==> config.mk <==
export PLATFORM = ihp-sg13g2
export DESIGN_NAME = hash_table_stream_wrapper
export DESIGN_NICKNAME = d
export VERILOG_FILES = /design/src/rtl/hash_table_stream_wrapper.sv
export SDC_FILE = /design/constraint.sdc
export NUM_CORES = 1
export LEC_CHECK = 0
export BUFFER_PORTS_ARGS = -buffer_cell sg13g2_buf_2
export CAP_MARGIN = 0
export CORE_MARGIN = 20
export CORE_UTILIZATION = 45
export CTS_CLUSTER_SIZE = 6
export DETAILED_ROUTE_END_ITERATION = 16
export SYNTH_ARGS = -nofsm -noshare
export SYNTH_HDL_FRONTEND = slang
export SYNTH_HIERARCHICAL = 1
export SYNTH_SLANG_ARGS = --single-unit
export TNS_END_PERCENT = 1
==> constraint.sdc <==
create_clock -name clk -period 11.6 [get_ports clk]
set_input_delay 3.48 -clock clk [delete_from_list [all_inputs] [get_ports clk]]
set_output_delay 3.48 -clock clk [all_outputs]
set_load 0.005 [all_outputs]
==> src/rtl/hash_table_stream_wrapper.sv <==
// Associative key/value store: searches every entry in one cycle, answers one cycle after the handshake.
// The result register holds its value until ready_i; a new command is taken when it is empty or draining.
module hash_table #(
    parameter int KEY_WIDTH        = 15,
    parameter int DATA_WIDTH       = 15,
    parameter int NUMBER_OF_TABLES = 10
) (
    input  logic                  clk,
    input  logic                  reset,
    input  logic [KEY_WIDTH-1:0]  key_i,
    input  logic [DATA_WIDTH-1:0] data_i,
    input  logic [1:0]            delete_write_read_i,
    input  logic                  valid_i,
    output logic                  ready_o,
    output logic [DATA_WIDTH-1:0] read_data_o,
    output logic                  key_already_present_o,
    output logic                  no_element_found_o,
    output logic                  no_write_space_o,
    output logic                  no_deletion_target_o,
    output logic                  valid_o,
    input  logic                  ready_i
);
    localparam int IW = (NUMBER_OF_TABLES > 1) ? $clog2(NUMBER_OF_TABLES) : 1;

    logic [NUMBER_OF_TABLES-1:0] used_q, used_d;
    logic [KEY_WIDTH-1:0]        key_q [NUMBER_OF_TABLES];
    logic [KEY_WIDTH-1:0]        key_d [NUMBER_OF_TABLES];
    logic [DATA_WIDTH-1:0]       val_q [NUMBER_OF_TABLES];
    logic [DATA_WIDTH-1:0]       val_d [NUMBER_OF_TABLES];
    logic                        res_vld_q, res_vld_d;
    logic [DATA_WIDTH-1:0]       res_dat_q, res_dat_d;
    logic [3:0]                  res_flg_q, res_flg_d;
    logic                        hit, free;
    logic [IW-1:0]               hit_idx, free_idx;

    always_comb begin
        hit      = 1'b0;
        hit_idx  = '0;
        free     = 1'b0;
        free_idx = '0;
        for (int i = 0; i < NUMBER_OF_TABLES; i++) begin
            if (used_q[i] && key_q[i] == key_i && !hit) begin
                hit     = 1'b1;
                hit_idx = IW'(i);
            end
            if (!used_q[i] && !free) begin
                free     = 1'b1;
                free_idx = IW'(i);
            end
        end
    end

    assign ready_o = !res_vld_q || ready_i;

    // Flag order: [3] key present, [2] not found, [1] no space, [0] no delete target.
    always_comb begin
        used_d    = used_q;
        key_d     = key_q;
        val_d     = val_q;
        res_vld_d = res_vld_q && !ready_i;
        res_dat_d = res_dat_q;
        res_flg_d = res_flg_q;
        if (valid_i && ready_o) begin
            res_vld_d = 1'b1;
            res_dat_d = '0;
            res_flg_d = '0;
            case (delete_write_read_i)
                2'b00: begin
                    if (hit) res_dat_d = val_q[hit_idx];
                    else     res_flg_d[2] = 1'b1;
                end
                2'b01: begin
                    if (hit) begin
                        res_flg_d[3] = 1'b1;
                    end else if (free) begin
                        used_d[free_idx] = 1'b1;
                        key_d[free_idx]  = key_i;
                        val_d[free_idx]  = data_i;
                    end else begin
                        res_flg_d[1] = 1'b1;
                    end
                end
                2'b10: begin
                    if (hit) used_d[hit_idx] = 1'b0;
                    else     res_flg_d[0] = 1'b1;
                end
                default: ;
            endcase
        end
    end

    always_ff @(posedge clk or posedge reset) begin
        if (reset) begin
            used_q    <= '0;
            res_vld_q <= 1'b0;
            res_dat_q <= '0;
            res_flg_q <= '0;
            for (int i = 0; i < NUMBER_OF_TABLES; i++) begin
                key_q[i] <= '0;
                val_q[i] <= '0;
            end
        end else begin
            used_q    <= used_d;
            key_q     <= key_d;
            val_q     <= val_d;
            res_vld_q <= res_vld_d;
            res_dat_q <= res_dat_d;
            res_flg_q <= res_flg_d;
        end
    end

    assign valid_o               = res_vld_q;
    assign read_data_o           = res_dat_q;
    assign key_already_present_o = res_flg_q[3];
    assign no_element_found_o    = res_flg_q[2];
    assign no_write_space_o      = res_flg_q[1];
    assign no_deletion_target_o  = res_flg_q[0];
endmodule

// First-word-fall-through FIFO: a push is visible at the head one cycle later.
// Pushes into a full FIFO are ignored; pop_dat_o reads zero while empty.
module stream_fifo #(
    parameter int W     = 32,
    parameter int DEPTH = 4
) (
    input  logic                     clk,
    input  logic                     reset,
    input  logic                     push_vld_i,
    input  logic [W-1:0]             push_dat_i,
    output logic                     full_o,
    output logic                     pop_vld_o,
    input  logic                     pop_rdy_i,
    output logic [W-1:0]             pop_dat_o,
    output logic [$clog2(DEPTH):0]   count_o
);
    localparam int AW = $clog2(DEPTH);

    logic [W-1:0]  mem_q [DEPTH];
    logic [W-1:0]  mem_d [DEPTH];
    logic [AW-1:0] wr_q, wr_d, rd_q, rd_d;
    logic [AW:0]   cnt_q, cnt_d;
    logic          do_push, do_pop;

    assign full_o    = cnt_q[AW];
    assign pop_vld_o = |cnt_q;
    assign pop_dat_o = pop_vld_o ? mem_q[rd_q] : '0;
    assign count_o   = cnt_q;
    assign do_push   = push_vld_i && !full_o;
    assign do_pop    = pop_rdy_i && pop_vld_o;

    // Power-of-two depth lets both pointers wrap by plain overflow.
    always_comb begin
        mem_d = mem_q;
        wr_d  = wr_q;
        rd_d  = rd_q;
        cnt_d = cnt_q;
        if (do_push) begin
            mem_d[wr_q] = push_dat_i;
            wr_d        = wr_q + 1'b1;
        end
        if (do_pop) rd_d = rd_q + 1'b1;
        case ({do_push, do_pop})
            2'b10:   cnt_d = cnt_q + 1'b1;
            2'b01:   cnt_d = cnt_q - 1'b1;
            default: ;
        endcase
    end

    always_ff @(posedge clk or posedge reset) begin
        if (reset) begin
            wr_q  <= '0;
            rd_q  <= '0;
            cnt_q <= '0;
            for (int i = 0; i < DEPTH; i++) mem_q[i] <= '0;
        end else begin
            mem_q <= mem_d;
            wr_q  <= wr_d;
            rd_q  <= rd_d;
            cnt_q <= cnt_d;
        end
    end
endmodule

// Streaming front end for hash_table: skid-registered commands, credit-limited issue, in-order responses.
// Accept-to-valid is 1 + table latency + 1 (STATS: 2); output stalls hold data_o and back up to ready_o.
module hash_table_stream_wrapper #(
    parameter int KEY_WIDTH        = 15,
    parameter int DATA_WIDTH       = 15,
    parameter int NUMBER_OF_TABLES = 10,
    parameter int OUT_WIDTH        = 32,
    parameter int FIFO_DEPTH       = 4
) (
    input  logic                              clk,
    input  logic                              reset,
    input  logic [2+KEY_WIDTH+DATA_WIDTH-1:0] data_i,
    input  logic                              valid_i,
    output logic                              ready_o,
    output logic [OUT_WIDTH-1:0]              data_o,
    output logic                              valid_o,
    input  logic                              ready_i,
    output logic [DATA_WIDTH-1:0]             err_count_o,
    output logic [$clog2(FIFO_DEPTH):0]       in_flight_o
);
    localparam int CW = 2 + KEY_WIDTH + DATA_WIDTH;
    localparam int FW = OUT_WIDTH - 4 - DATA_WIDTH;
    localparam int IW = $clog2(FIFO_DEPTH) + 1;

    logic                  live_q, live_d;
    logic                  cmd_vld_q, cmd_vld_d;
    logic [CW-1:0]         cmd_dat_q, cmd_dat_d;
    logic [IW-1:0]         in_flight_q, in_flight_d;
    logic [DATA_WIDTH-1:0] err_q, err_d;
    logic [1:0]            op;
    logic                  table_op, credit, issue, stats_go, drain, capture, push;
    logic [IW:0]           occupancy;
    logic [OUT_WIDTH-1:0]  push_dat;
    logic                  ht_vld_i, ht_rdy_o, ht_vld_o, ht_rdy_i;
    logic [DATA_WIDTH-1:0] ht_rdata;
    logic [3:0]            ht_flags;
    logic                  fifo_full;
    logic [IW-1:0]         fifo_cnt;

    assign op        = cmd_dat_q[CW-1 -: 2];
    assign table_op  = (op != 2'b11);
    // Every issued command owns a FIFO slot, so results never meet a full FIFO.
    assign occupancy = {1'b0, in_flight_q} + {1'b0, fifo_cnt};
    assign credit    = occupancy < (IW+1)'(FIFO_DEPTH);
    assign ht_vld_i  = cmd_vld_q && table_op && credit;
    assign issue     = ht_vld_i && ht_rdy_o;
    assign stats_go  = cmd_vld_q && !table_op && (in_flight_q == '0) && !fifo_full;
    assign drain     = issue || stats_go;
    assign ready_o   = live_q && (!cmd_vld_q || drain);
    assign ht_rdy_i  = !fifo_full;
    assign capture   = ht_vld_o && ht_rdy_i;
    assign push      = capture || stats_go;
    // An all-zero fill field marks a STATS word.
    assign push_dat  = capture ? {ht_flags, {FW{1'b1}}, ht_rdata}
                               : {4'b0000, {FW{1'b0}}, err_q};

    always_comb begin
        live_d      = 1'b1;
        cmd_vld_d   = cmd_vld_q;
        cmd_dat_d   = cmd_dat_q;
        in_flight_d = in_flight_q;
        err_d       = err_q;
        if (valid_i && ready_o) begin
            cmd_vld_d = 1'b1;
            cmd_dat_d = data_i;
        end else if (drain) begin
            cmd_vld_d = 1'b0;
        end
        case ({issue, capture})
            2'b10:   in_flight_d = in_flight_q + 1'b1;
            2'b01:   in_flight_d = in_flight_q - 1'b1;
            default: ;
        endcase
        if (stats_go)
            err_d = '0;
        else if (capture && (|ht_flags) && !(&err_q))
            err_d = err_q + 1'b1;
    end

    always_ff @(posedge clk or posedge reset) begin
        if (reset) begin
            live_q      <= 1'b0;
            cmd_vld_q   <= 1'b0;
            cmd_dat_q   <= '0;
            in_flight_q <= '0;
            err_q       <= '0;
        end else begin
            live_q      <= live_d;
            cmd_vld_q   <= cmd_vld_d;
            cmd_dat_q   <= cmd_dat_d;
            in_flight_q <= in_flight_d;
            err_q       <= err_d;
        end
    end

    assign err_count_o = err_q;
    assign in_flight_o = in_flight_q;

    hash_table #(
        .KEY_WIDTH       (KEY_WIDTH),
        .DATA_WIDTH      (DATA_WIDTH),
        .NUMBER_OF_TABLES(NUMBER_OF_TABLES)
    ) u_table (
        .clk                  (clk),
        .reset                (reset),
        .key_i                (cmd_dat_q[DATA_WIDTH +: KEY_WIDTH]),
        .data_i               (cmd_dat_q[DATA_WIDTH-1:0]),
        .delete_write_read_i  (op),
        .valid_i              (ht_vld_i),
        .ready_o              (ht_rdy_o),
        .read_data_o          (ht_rdata),
        .key_already_present_o(ht_flags[3]),
        .no_element_found_o   (ht_flags[2]),
        .no_write_space_o     (ht_flags[1]),
        .no_deletion_target_o (ht_flags[0]),
        .valid_o              (ht_vld_o),
        .ready_i              (ht_rdy_i)
    );

    stream_fifo #(
        .W    (OUT_WIDTH),
        .DEPTH(FIFO_DEPTH)
    ) u_out_fifo (
        .clk       (clk),
        .reset     (reset),
        .push_vld_i(push),
        .push_dat_i(push_dat),
        .full_o    (fifo_full),
        .pop_vld_o (valid_o),
        .pop_rdy_i (ready_i),
        .pop_dat_o (data_o),
        .count_o   (fifo_cnt)
    );

    a_no_result_drop: assert property (@(posedge clk) disable iff (reset) ht_vld_o |-> ht_rdy_i);
endmodule

==> results of run 1 <==
[cell usage in the layout (no fill, tap or decap), drive strengths merged]
cell and instances:
inv 47, nand3 25, dfrbpq 517, mux2 578
nor3 13, nand3b 8, xnor2 159, a22oi 17
nand2 36, mux4 34, o21ai 22, nand2b 15
a21o 19, or4 7, and2 28, or2 2
and4 1, nor2 32, or3 4, nor2b 47
tiehi 1, nor4 30, nand4 84, a21oi 19
and3 10, buf 447, xor2 6
[routing by layer]
metal   vias up  share of wire
Metal1     7845              -
Metal2     7390           0.51
Metal3      202           0.48
Metal4        0          0.012
Metal5        -              0
[worst max-delay path: cells and delay by family, from the launching register on]
kind          cells  cell delay (ns)
buf+inv           5             1.52
flops             1             0.28
mux               1             0.33
simple gates      1             0.08
[per-stage QoR]
step,hold WS (ns),power [W],worst slack (ns)
after floorplan,0.271,0.00378,2.35
after global placement,0.293,0.00399,6.02
after detailed placement,0.296,0.00401,5.92
after CTS,0.305,0.00602,5.52
after global routing,0.322,0.00620,5.41
final,0.308,0.00600,5.57
[registers in the layout, indices dropped and copies added, names as in the netlist, 2 cells and up]
name,cells
u_table/key_q,150
err_count_o,15
u_out_fifo/count_o,3
u_out_fifo/wr_q,2
u_out_fifo/rd_q,2
in_flight_o,3
u_table/read_data_o,15
cmd_dat_q,32
u_table/val_q,150
u_table/res_flg_q,4
u_out_fifo/mem_q,128
u_table/used_q,10
[cell families after synthesis]
| logic type | synth area share |
|---|---|
| mux | 0.257 |
| other cells | 0.000158 |
| buf+inv | 0.0480 |
| flops | 0.551 |
| compound gates | 0.0175 |
| simple gates | 0.0743 |
| xor+xnor | 0.0521 |
[worst paths after layout]
| check | startpoint | endpoint | slack [ns] | cells past startpoint |
|---|---|---|---|---|
| max reg2reg | cmd_dat_q[20] | u_table/key_q[129] | 7.70 | 13 |
| min in group asynchronous | reset | u_table/used_q[7] | 3.50 | 2 |
| min reg2reg | u_table/val_q[136] | u_table/val_q[136] | 0.31 | 2 |
| min | u_table/val_q[136] | u_table/val_q[136] | 0.31 | 2 |
| max | u_out_fifo/rd_q[1] | data_o[6] | 5.57 | 7 |
| max in group asynchronous | reset | u_table/key_q[6] | 6.85 | 7 |
[final cells by class]
class,count,area (um2),share of cell area
clock buffers,113,5130,0.0991
repair buffers,334,2580,0.0499
flip-flops and latches,517,25300,0.490
clock inverters,2,16.3,0.000316
tie cells,1,7.26,0.000140
multi-input cells,1196,18400,0.356
inverters,45,245,0.00474
[power by group]
| part | total [W] | internal [W] | switching (W) |
|---|---|---|---|
| logic | 0.00105 | 0.000527 | 0.000526 |
| registers | 0.00294 | 0.00278 | 0.000154 |
| clock network | 0.00201 | 0.00141 | 0.000598 |
| total | 0.00600 | 0.00472 | 0.00128 |
==> run summary, run 1 <==
Run status = finished, violations left
Failing checks = fanout limit
Setup_tns = 0 ns
Die ar. = 129000 um2
Max-fanout violation count = 1
Mapped cell area = 45900 um2
Top Usage Layer GRT = Metal2
Proportion of layout cells with a drive suffix above 1 = 0.101
Detail Placement HPWL = 60900 um
DP Cell Count = 2093
Crit-path slowest cell = buf_1
Post-CTS Setup Inserts = 0
Crit start category = flip-flop
Filler Cell Count = 5159
First-pass GRT wire length = 126000 um
Vias in the first global route = 17000
Worst Skew = 0.00788 ns
Largest cells by area after synthesis = dfrbpq_1 (55%), mux2_1 (23%), xnor2_1 (5.0%)
Drt drc = 0
Crit Path Max Fanout = 8
Ys flop type = dfrbpq_1
Metal3 wire length = 39300 um
Least-Margin Pin Slew = 0.716 ns
Root Buffer Master = buf_16
Pwr dens = 116 nW/um2
Max Slew Vio Count = 0
# H-tree levels = 4
Setup Viol. Count Final = 0
TritonCTS clock tree = done
Synth top area share = 0.551
All-layer global routing usage = 0.0827
Pre-antenna DRT Iters = 5
Clock Tree Buf Depth = 3
Pin count of the biggest net entering global routing = 17
Syn_area_per_cell = 24.1 um2
Post-synthesis sequential area ratio = 0.551
Cell repeated most along the worst path = buf_1
FF+latch count, synth = 517
Hold buffers post-CTS = 0
Tcrit/Tclk final = 0.520
Total CTS buffers = 104
Remaining antenna violation count = 0
RSZ-0062 raised after global routing = false
Yosys top cell by area = dfrbpq_1
VDD IR max = 4180 uV
MaxCap Viol Count = 0
Vias = 15400
Crit Path Category = reg -> out
Worst path cell trace = buf_1, buf_1, buf_1, buf_1, mux4_1, nor2b_1, buf_2
Sink Count = 517
Count leader, synth = mux2_1
Tap Cells = 0
Pleak = 3420 nW
Final Cell Area = 51700 um2
Critical path required time = 8.12 ns
Hold crit path type = reg -> reg
Initial Util = 0.459
Die Y = 359 um
Final Util = 0.516
Worst EP arrival = 2.55 ns
Metal2 WL = 42100 um
Initial antenna violation count = 0
CP Capture Type = output pin
Die Wd = 359 um
Syn_nets = 1941
Reg clk slew, reported paths = 0.02 ns
Final Critical Period = 6.03 ns
Metal2 Use GR = 0.193
GRT Residual Overflow = 0
Final cell count without fillers = 2208
Site Rows = 83
Synth cell count leaders = mux2_1 (576), dfrbpq_1 (517), xnor2_1 (159), nand4_1 (84), buf_1 (66)
Metal4 wire length = 1010 um
Core area = 100000 um2
Metal3 Track Usage GR = 0.142
Post-Place Cell Area = 46600 um2
GR Util Metal4 = 0
GPL Wtd Cong = 0.469
Hold Vio Cnt, Final = 0
Yosys Warn Count = 5
WL final = 82500 um
Clock latency at the later pin of the worst-skew pair = 0.33 ns
Wire length per cell = 37.4 um
# port buffers = 87
Rel. slew slack = 0.715
Final #Nets = 2235
F_max = 166 MHz
Antenna cells = 0
Resized cells post-CTS = 0
Vias per cell = 6.99
Mapped Cells = 1905
Area grow syn2layout = 12.6%
Post-synth cell types = 40
I/O pins = 88
Max incr delay on CP = 0.42 ns
Initial DRC Count = 678
No activity file was read; power rests on OpenSTA's default activity.
==> run 2, diff against run 1 <==
--- a/config.mk
+++ b/config.mk
@@ -11,6 +11,7 @@
 export CORE_UTILIZATION = 45
 export CTS_CLUSTER_SIZE = 6
 export DETAILED_ROUTE_END_ITERATION = 16
+export PLACE_DENSITY = 0.65
 export SYNTH_ARGS = -nofsm -noshare
 export SYNTH_HDL_FRONTEND = slang
 export SYNTH_HIERARCHICAL = 1
==> constraint.sdc (replaced) <==
create_clock -name clk -period 5.1 [get_ports clk]
set_input_delay 1.53 -clock clk [delete_from_list [all_inputs] [get_ports clk]]
set_output_delay 1.53 -clock clk [all_outputs]
set_load 0.005 [all_outputs]
==> run summary, run 2 (synthesis results as in run 1) <==
Commonest non-fill, non-tap cell in the layout = mux2_1
Pin count of the biggest net entering global routing = 17 (unchanged)
Setup slack, reg-to-reg = 1.61 ns (-6.09 ns)
Wire length per cell = 38.5 um (+3.1%)
Crit-path leading delay family = simple AND/OR/NAND/NOR gates
CP startpoint = cmd_dat_q[25]
Crit Path Max Fanout = 8 (unchanged)
All-layer global routing usage = 0.0855 (+0.00274)
GRT Residual Overflow = 0 (unchanged)
Worst path cell trace = buf_1, buf_1, xnor2_1, nand4_1, nor4_2, nor4_1, nand3b_1, nor3_2, nor2b_2, and3_1, buf_1, buf_1, mux2_1
Drt drc = 0 (unchanged)
Die Y = 359 um (unchanged)
Metal2 WL = 43100 um (+2.3%)
First-pass GRT wire length = 129000 um (+2.9%)
MaxCap Viol Count = 0 (unchanged)
Rel. slew slack = 0.741 (+0.0260)
Crit-path slowest cell = nor4_1
Crit start category = flip-flop
Total CTS buffers = 104 (unchanged)
Vias in the first global route = 17300 (+1.7%)
Pre-antenna DRT Iters = 6 (+1)
# H-tree levels = 4 (unchanged)
F_max = 287 MHz
Clock Tree Buf Depth = 3 (unchanged)
Hold buffers post-CTS = 0 (unchanged)
VDD IR max = 3790 uV (-9.2%)
Setup_tns = 0 ns (unchanged)
Reg clk slew, reported paths = 0.02 ns (about the same)
Failing checks = fanout limit
Least-Margin Pin Slew = 0.651 ns (-0.0651 ns)
Resized cells post-CTS = 0 (unchanged)
Final Util = 0.517 (about the same)
Final #Nets = 2239 (+0.18%)
Proportion of layout cells with a drive suffix above 1 = 0.103 (+0.00163)
Final Critical Period = 3.49 ns
Area grow syn2layout = 12.6% (about the same)
Die ar. = 129000 um2 (unchanged)
Crit path depth = 13 (+6)
Critical path buffer and inverter count = 4 (-1)
Initial Util = 0.459 (unchanged)
Max Slew Vio Count = 0 (unchanged)
Critical path required time = 5.31 ns (-2.81 ns)
Crit Reg-Reg Endpoint = u_table/val_q[98]
Cell repeated most along the worst path = buf_1
Final Cell Area = 51700 um2 (about the same)
Sink Count = 517 (unchanged)
Biggest regs = u_table/key_q: 150 flops, u_table/val_q: 150 flops, u_out_fifo/mem_q: 128 flops
Hold Vio Cnt, Final = 0 (unchanged)
Run status = finished, violations left
Pleak = 3430 nW (+0.21%)
Setup Viol. Count Final = 0 (unchanged)
Hold Path Stages = 2 (unchanged)
Crit Path Category = reg -> reg
Detail Placement HPWL = 63400 um (+4.0%)
Vias per cell = 7.08 (+1.2%)
Max incr delay on CP = 0.38 ns (-0.04 ns)
Worst Skew = 0.0113 ns (+0.00342 ns)
Antenna cells = 0 (unchanged)
RSZ-0062 raised after global routing = false
I/O pins = 88 (unchanged)
Die Wd = 359 um (unchanged)
CP Capture Type = flip-flop
Post-CTS Setup Inserts = 0 (unchanged)
Initial DRC Count = 691 (+1.9%)
GPL Wtd Cong = 0.473 (+0.94%)
Root Buffer Master = buf_16
Pwr dens = 265 nW/um2 (+130%)
Worst EP arrival = 3.70 ns (+1.15 ns)
Site Rows = 83 (unchanged)
Metal4 wire length = 1200 um (+18%)
FF-to-FF Start = cmd_dat_q[25]
Core area = 100000 um2 (unchanged)
Worst setup path end = u_table/val_q[98]
Most frequent cells in the layout = mux2_1 (576), dfrbpq_1 (517), buf_1 (248)
Tcrit/Tclk final = 0.684
Metal3 wire length = 40900 um (+3.9%)
Vias = 15700 (+1.4%)
Post-Place Cell Area = 46600 um2 (about the same)
# port buffers = 87 (unchanged)
Initial antenna violation count = 0 (unchanged)
WL final = 85200 um (+3.3%)
Remaining antenna violation count = 0 (unchanged)
Clock latency at the later pin of the worst-skew pair = 0.34 ns (about the same)
Hold crit path type = reg -> reg
Worst-case reg-to-reg path depth = 13 (unchanged)
Tap Cells = 0 (unchanged)
Max-fanout violation count = 1 (unchanged)
TritonCTS clock tree = done
[run 2: area by class of cell]
cell class | count | area, um2
fillers | 5102 | 48400
flip-flops and latches | 517 | 25300
multi-input cells | 1196 | 18400
clock buffers | 113 | 5130
repair buffers | 338 | 2620
inverters | 45 | 247
clock inverters | 2 | 16.3
tie cells | 1 | 7.26
[run 2: report_power, final]
| part | internal, W | total, W | switching [W] |
|---|---|---|---|
| Sequential | 0.00633 | 0.00671 | 0.000381 |
| Combinational | 0.00120 | 0.00238 | 0.00118 |
| Clock | 0.00321 | 0.00460 | 0.00139 |
[run 2: tightest hold or removal path, delay by kind of cell, from the launching register on]
kind            cells  cell delay, ns
flops               1            0.16
buf+inv             1            0.04
compound gates      1            0.06
[run 2: per-layer routing]
layer / up-vias / track usage / part of all wire
Metal5: - / 0 / 0.00042
Metal4: 10 / 0.000853 / 0.014
Metal3: 202 / 0.148 / 0.48
Metal2: 7582 / 0.198 / 0.51
Metal1: 7858 / - / -
[run 2: how the worst min path moves through the flow]
stage,slack (ns),startpoint,end
2_1_floorplan,0.27,u_table/res_flg_q[3],u_table/res_flg_q[3]
3_3_place_gp,0.29,u_table/val_q[136],u_table/val_q[136]
3_5_place_dp,0.30,live_q,cmd_vld_q
4_1_cts,0.31,u_table/val_q[136],u_table/val_q[136]
5_1_grt,0.32,u_table/val_q[111],u_table/val_q[111]
6_report,0.31,u_table/val_q[136],u_table/val_q[136]
[run 2: stage by stage]
stage	setup slack (ns)	cells	hold WS [ns]	power, W
2_1_floorplan	0.556	1905	0.271	0.00856
3_3_place_gp	1.71	2097	0.293	0.00910
3_5_place_dp	1.64	2097	0.297	0.00913
4_1_cts	1.61	2212	0.309	0.0137
5_1_grt	1.38	2212	0.319	0.0141
6_report	1.61	2212	0.309	0.0137
==> run 3, diff against run 2 <==
==> constraint.sdc (replaced) <==
create_clock -name clk -period 3.16 [get_ports clk]
set_input_delay 0.948 -clock clk [delete_from_list [all_inputs] [get_ports clk]]
set_output_delay 0.948 -clock clk [all_outputs]
set_load 0.005 [all_outputs]
==> run summary, run 3 (synthesis results as in run 1) <==
Run status = finished, violations left
Failing checks = fanout limit
Combinational share of power = 0.178 (+0.004)
Rel. slew slack = 0.771 (+0.0301)
Max-fanout violation count = 1 (unchanged)
Total CTS buffers = 104 (unchanged)
Reg power frac = 0.487 (-0.003)
GPL Wtd Cong = 0.475 (+0.44%)
CP Capture Type = flip-flop
I/O pins = 88 (unchanged)
RSZ-0062 raised after global routing = false
CP startpoint = cmd_dat_q[15]
Int Pwr = 0.0174 W (+62%)
Proportion of layout cells with a drive suffix above 1 = 0.122 (+0.0198)
Hold_sp = in_flight_o[2]
Core area = 100000 um2 (unchanged)
Least-Margin Pin Slew = 0.575 ns (-0.0755 ns)
Net Switching = 0.00475 W (+61%)
Tot Pwr = 0.0221 W (+62%)
Hold_ws = 0.306 ns (-0.00288 ns)
# H-tree levels = 4 (unchanged)
Initial antenna violation count = 0 (unchanged)
Sink Count = 517 (unchanged)
Die Y = 359 um (unchanged)
Clock latency at the later pin of the worst-skew pair = 0.33 ns (about the same)
F_max = 332 MHz (+16%)
Root Buffer Master = buf_16
Setup_tns = 0 ns (unchanged)
Drt drc = 0 (unchanged)
Setup Viol. Count Final = 0 (unchanged)
Metal3 wire length = 39900 um (-2.4%)
Post-CTS Setup Inserts = 0 (unchanged)
Worst Skew = 0.00940 ns (-0.00190 ns)
Pin count of the biggest net entering global routing = 17 (unchanged)
Pwr dens = 424 nW/um2 (+60%)
Die Wd = 359 um (unchanged)
Antenna cells = 0 (unchanged)
Initial Util = 0.459 (unchanged)
All-layer global routing usage = 0.0856 (+0.000146)
Vias = 15800 (+0.93%)
TritonCTS clock tree = done
Hold crit path type = reg -> reg
Pre-antenna DRT Iters = 5 (-1)
Crit Path Category = reg -> reg
Most frequent cells in the layout = mux2_1 (576), dfrbpq_1 (517), buf_1 (235)
Commonest non-fill, non-tap cell in the layout = mux2_1
Area grow syn2layout = 13.6%
Final Critical Period = 3.02 ns (-0.474 ns)
Clock Power Share = 0.335 (about the same)
Net Sw Frac = 0.215 (-0.00125)
Critical path required time = 3.37 ns (-1.94 ns)
Clock Tree Buf Depth = 3 (unchanged)
Remaining antenna violation count = 0 (unchanged)
Site Rows = 83 (unchanged)
Final Cell Area = 52200 um2 (+0.87%)
WL final = 84800 um (-0.48%)
Tcrit/Tclk final = 0.954 (+0.270)
Crit Path Max Fanout = 8 (unchanged)
Post-Place Cell Area = 47000 um2 (+0.96%)
Metal2 WL = 43200 um (+0.26%)
Vias per cell = 7.03 (-0.60%)
# port buffers = 87 (unchanged)
Wire length per cell = 37.8 um (-2.0%)
MaxCap Viol Count = 0 (unchanged)
Tap Cells = 0 (unchanged)
Max Slew Vio Count = 0 (unchanged)
Final Util = 0.521 (+0.00451)
Pleak = 3410 nW (-0.58%)
Vias in the first global route = 17300 (-0.012%)
Reg clk slew, reported paths = 0.02 ns (about the same)
Die ar. = 129000 um2 (unchanged)
Crit start category = flip-flop
Metal4 wire length = 1710 um (+43%)
Biggest regs = u_table/key_q: 150 flops, u_table/val_q: 150 flops, u_out_fifo/mem_q: 128 flops
First-pass GRT wire length = 130000 um (+0.47%)
Final #Nets = 2273 (+1.5%)
Worst EP arrival = 3.23 ns (-0.47 ns)
FF-to-FF Start = cmd_dat_q[15]
Initial DRC Count = 618 (-11%)
Hold Vio Cnt, Final = 0 (unchanged)
Detail Placement HPWL = 63700 um (+0.50%)
Filler Cell Count = 5095 (-0.14%)
VDD IR max = 36500 uV (+860%)
GRT Residual Overflow = 0 (unchanged)
[run 3: area by class of cell]
cell class	count	area (um2)	area share
flip-flops and latches	517	25300	0.485
multi-input cells	1196	18400	0.353
clock buffers	113	5130	0.0982
inverters	45	250	0.00480
clock inverters	2	16.3	0.000313
repair buffers	372	3060	0.0586
tie cells	1	7.26	0.000139
[run 3: stage by stage]
step	cells	setup WS (ns)
detailed placement	2131	0.190
global placement	2131	0.259
CTS	2246	0.165
finish	2246	0.145
global route	2246	0.00505
floorplan	1905	-0.302
[run 3: timing repair]
item	4_1_cts	5_1_grt
hold buffers	0	0
setup endpoints to repair	0	13
resized for setup	0	1
[run 3: routing by layer]
layer | part of all wire | global-route usage
Metal5 | 0 | 0
Metal3 | 0.47 | 0.144
Metal2 | 0.51 | 0.201
Metal4 | 0.020 | 0.00243
[run 3: final timing paths]
check / to / slack (ns) / cells after the start
worst max-delay path: u_table/read_data_o[6] / 0.14 / 14
max in group asynchronous: u_table/val_q[83] / 1.38 / 6
worst max register to register: u_table/read_data_o[6] / 0.14 / 14
min in group asynchronous: u_table/key_q[147] / 0.91 / 2
worst min register to register: in_flight_o[2] / 0.31 / 1
worst min-delay path: in_flight_o[2] / 0.31 / 1
[run 3: power groups by stage]
stage | sequential [W] | clock, W | combinational, W
6_report | 0.0108 | 0.00741 | 0.00395
5_1_grt | 0.0109 | 0.00770 | 0.00427
4_1_cts | 0.0108 | 0.00745 | 0.00395
3_5_place_dp | 0.0108 | 0 | 0.00393
3_3_place_gp | 0.0108 | 0 | 0.00389
2_1_floorplan | 0.0106 | 0 | 0.00321
[run 3: worst max-delay path, cell delays in order, from the launching register on]
cell and delay, ns:
dfrbpq_1 0.29, buf_1 0.29, xnor2_1 0.18, nand4_1 0.20, nor4_1 0.42, nor4_1 0.17, buf_1 0.15, nor2b_1 0.11
buf_8 0.12, buf_1 0.21, buf_1 0.27, mux2_1 0.21, mux2_1 0.13, a22oi_1 0.09, nand2_1 0.05
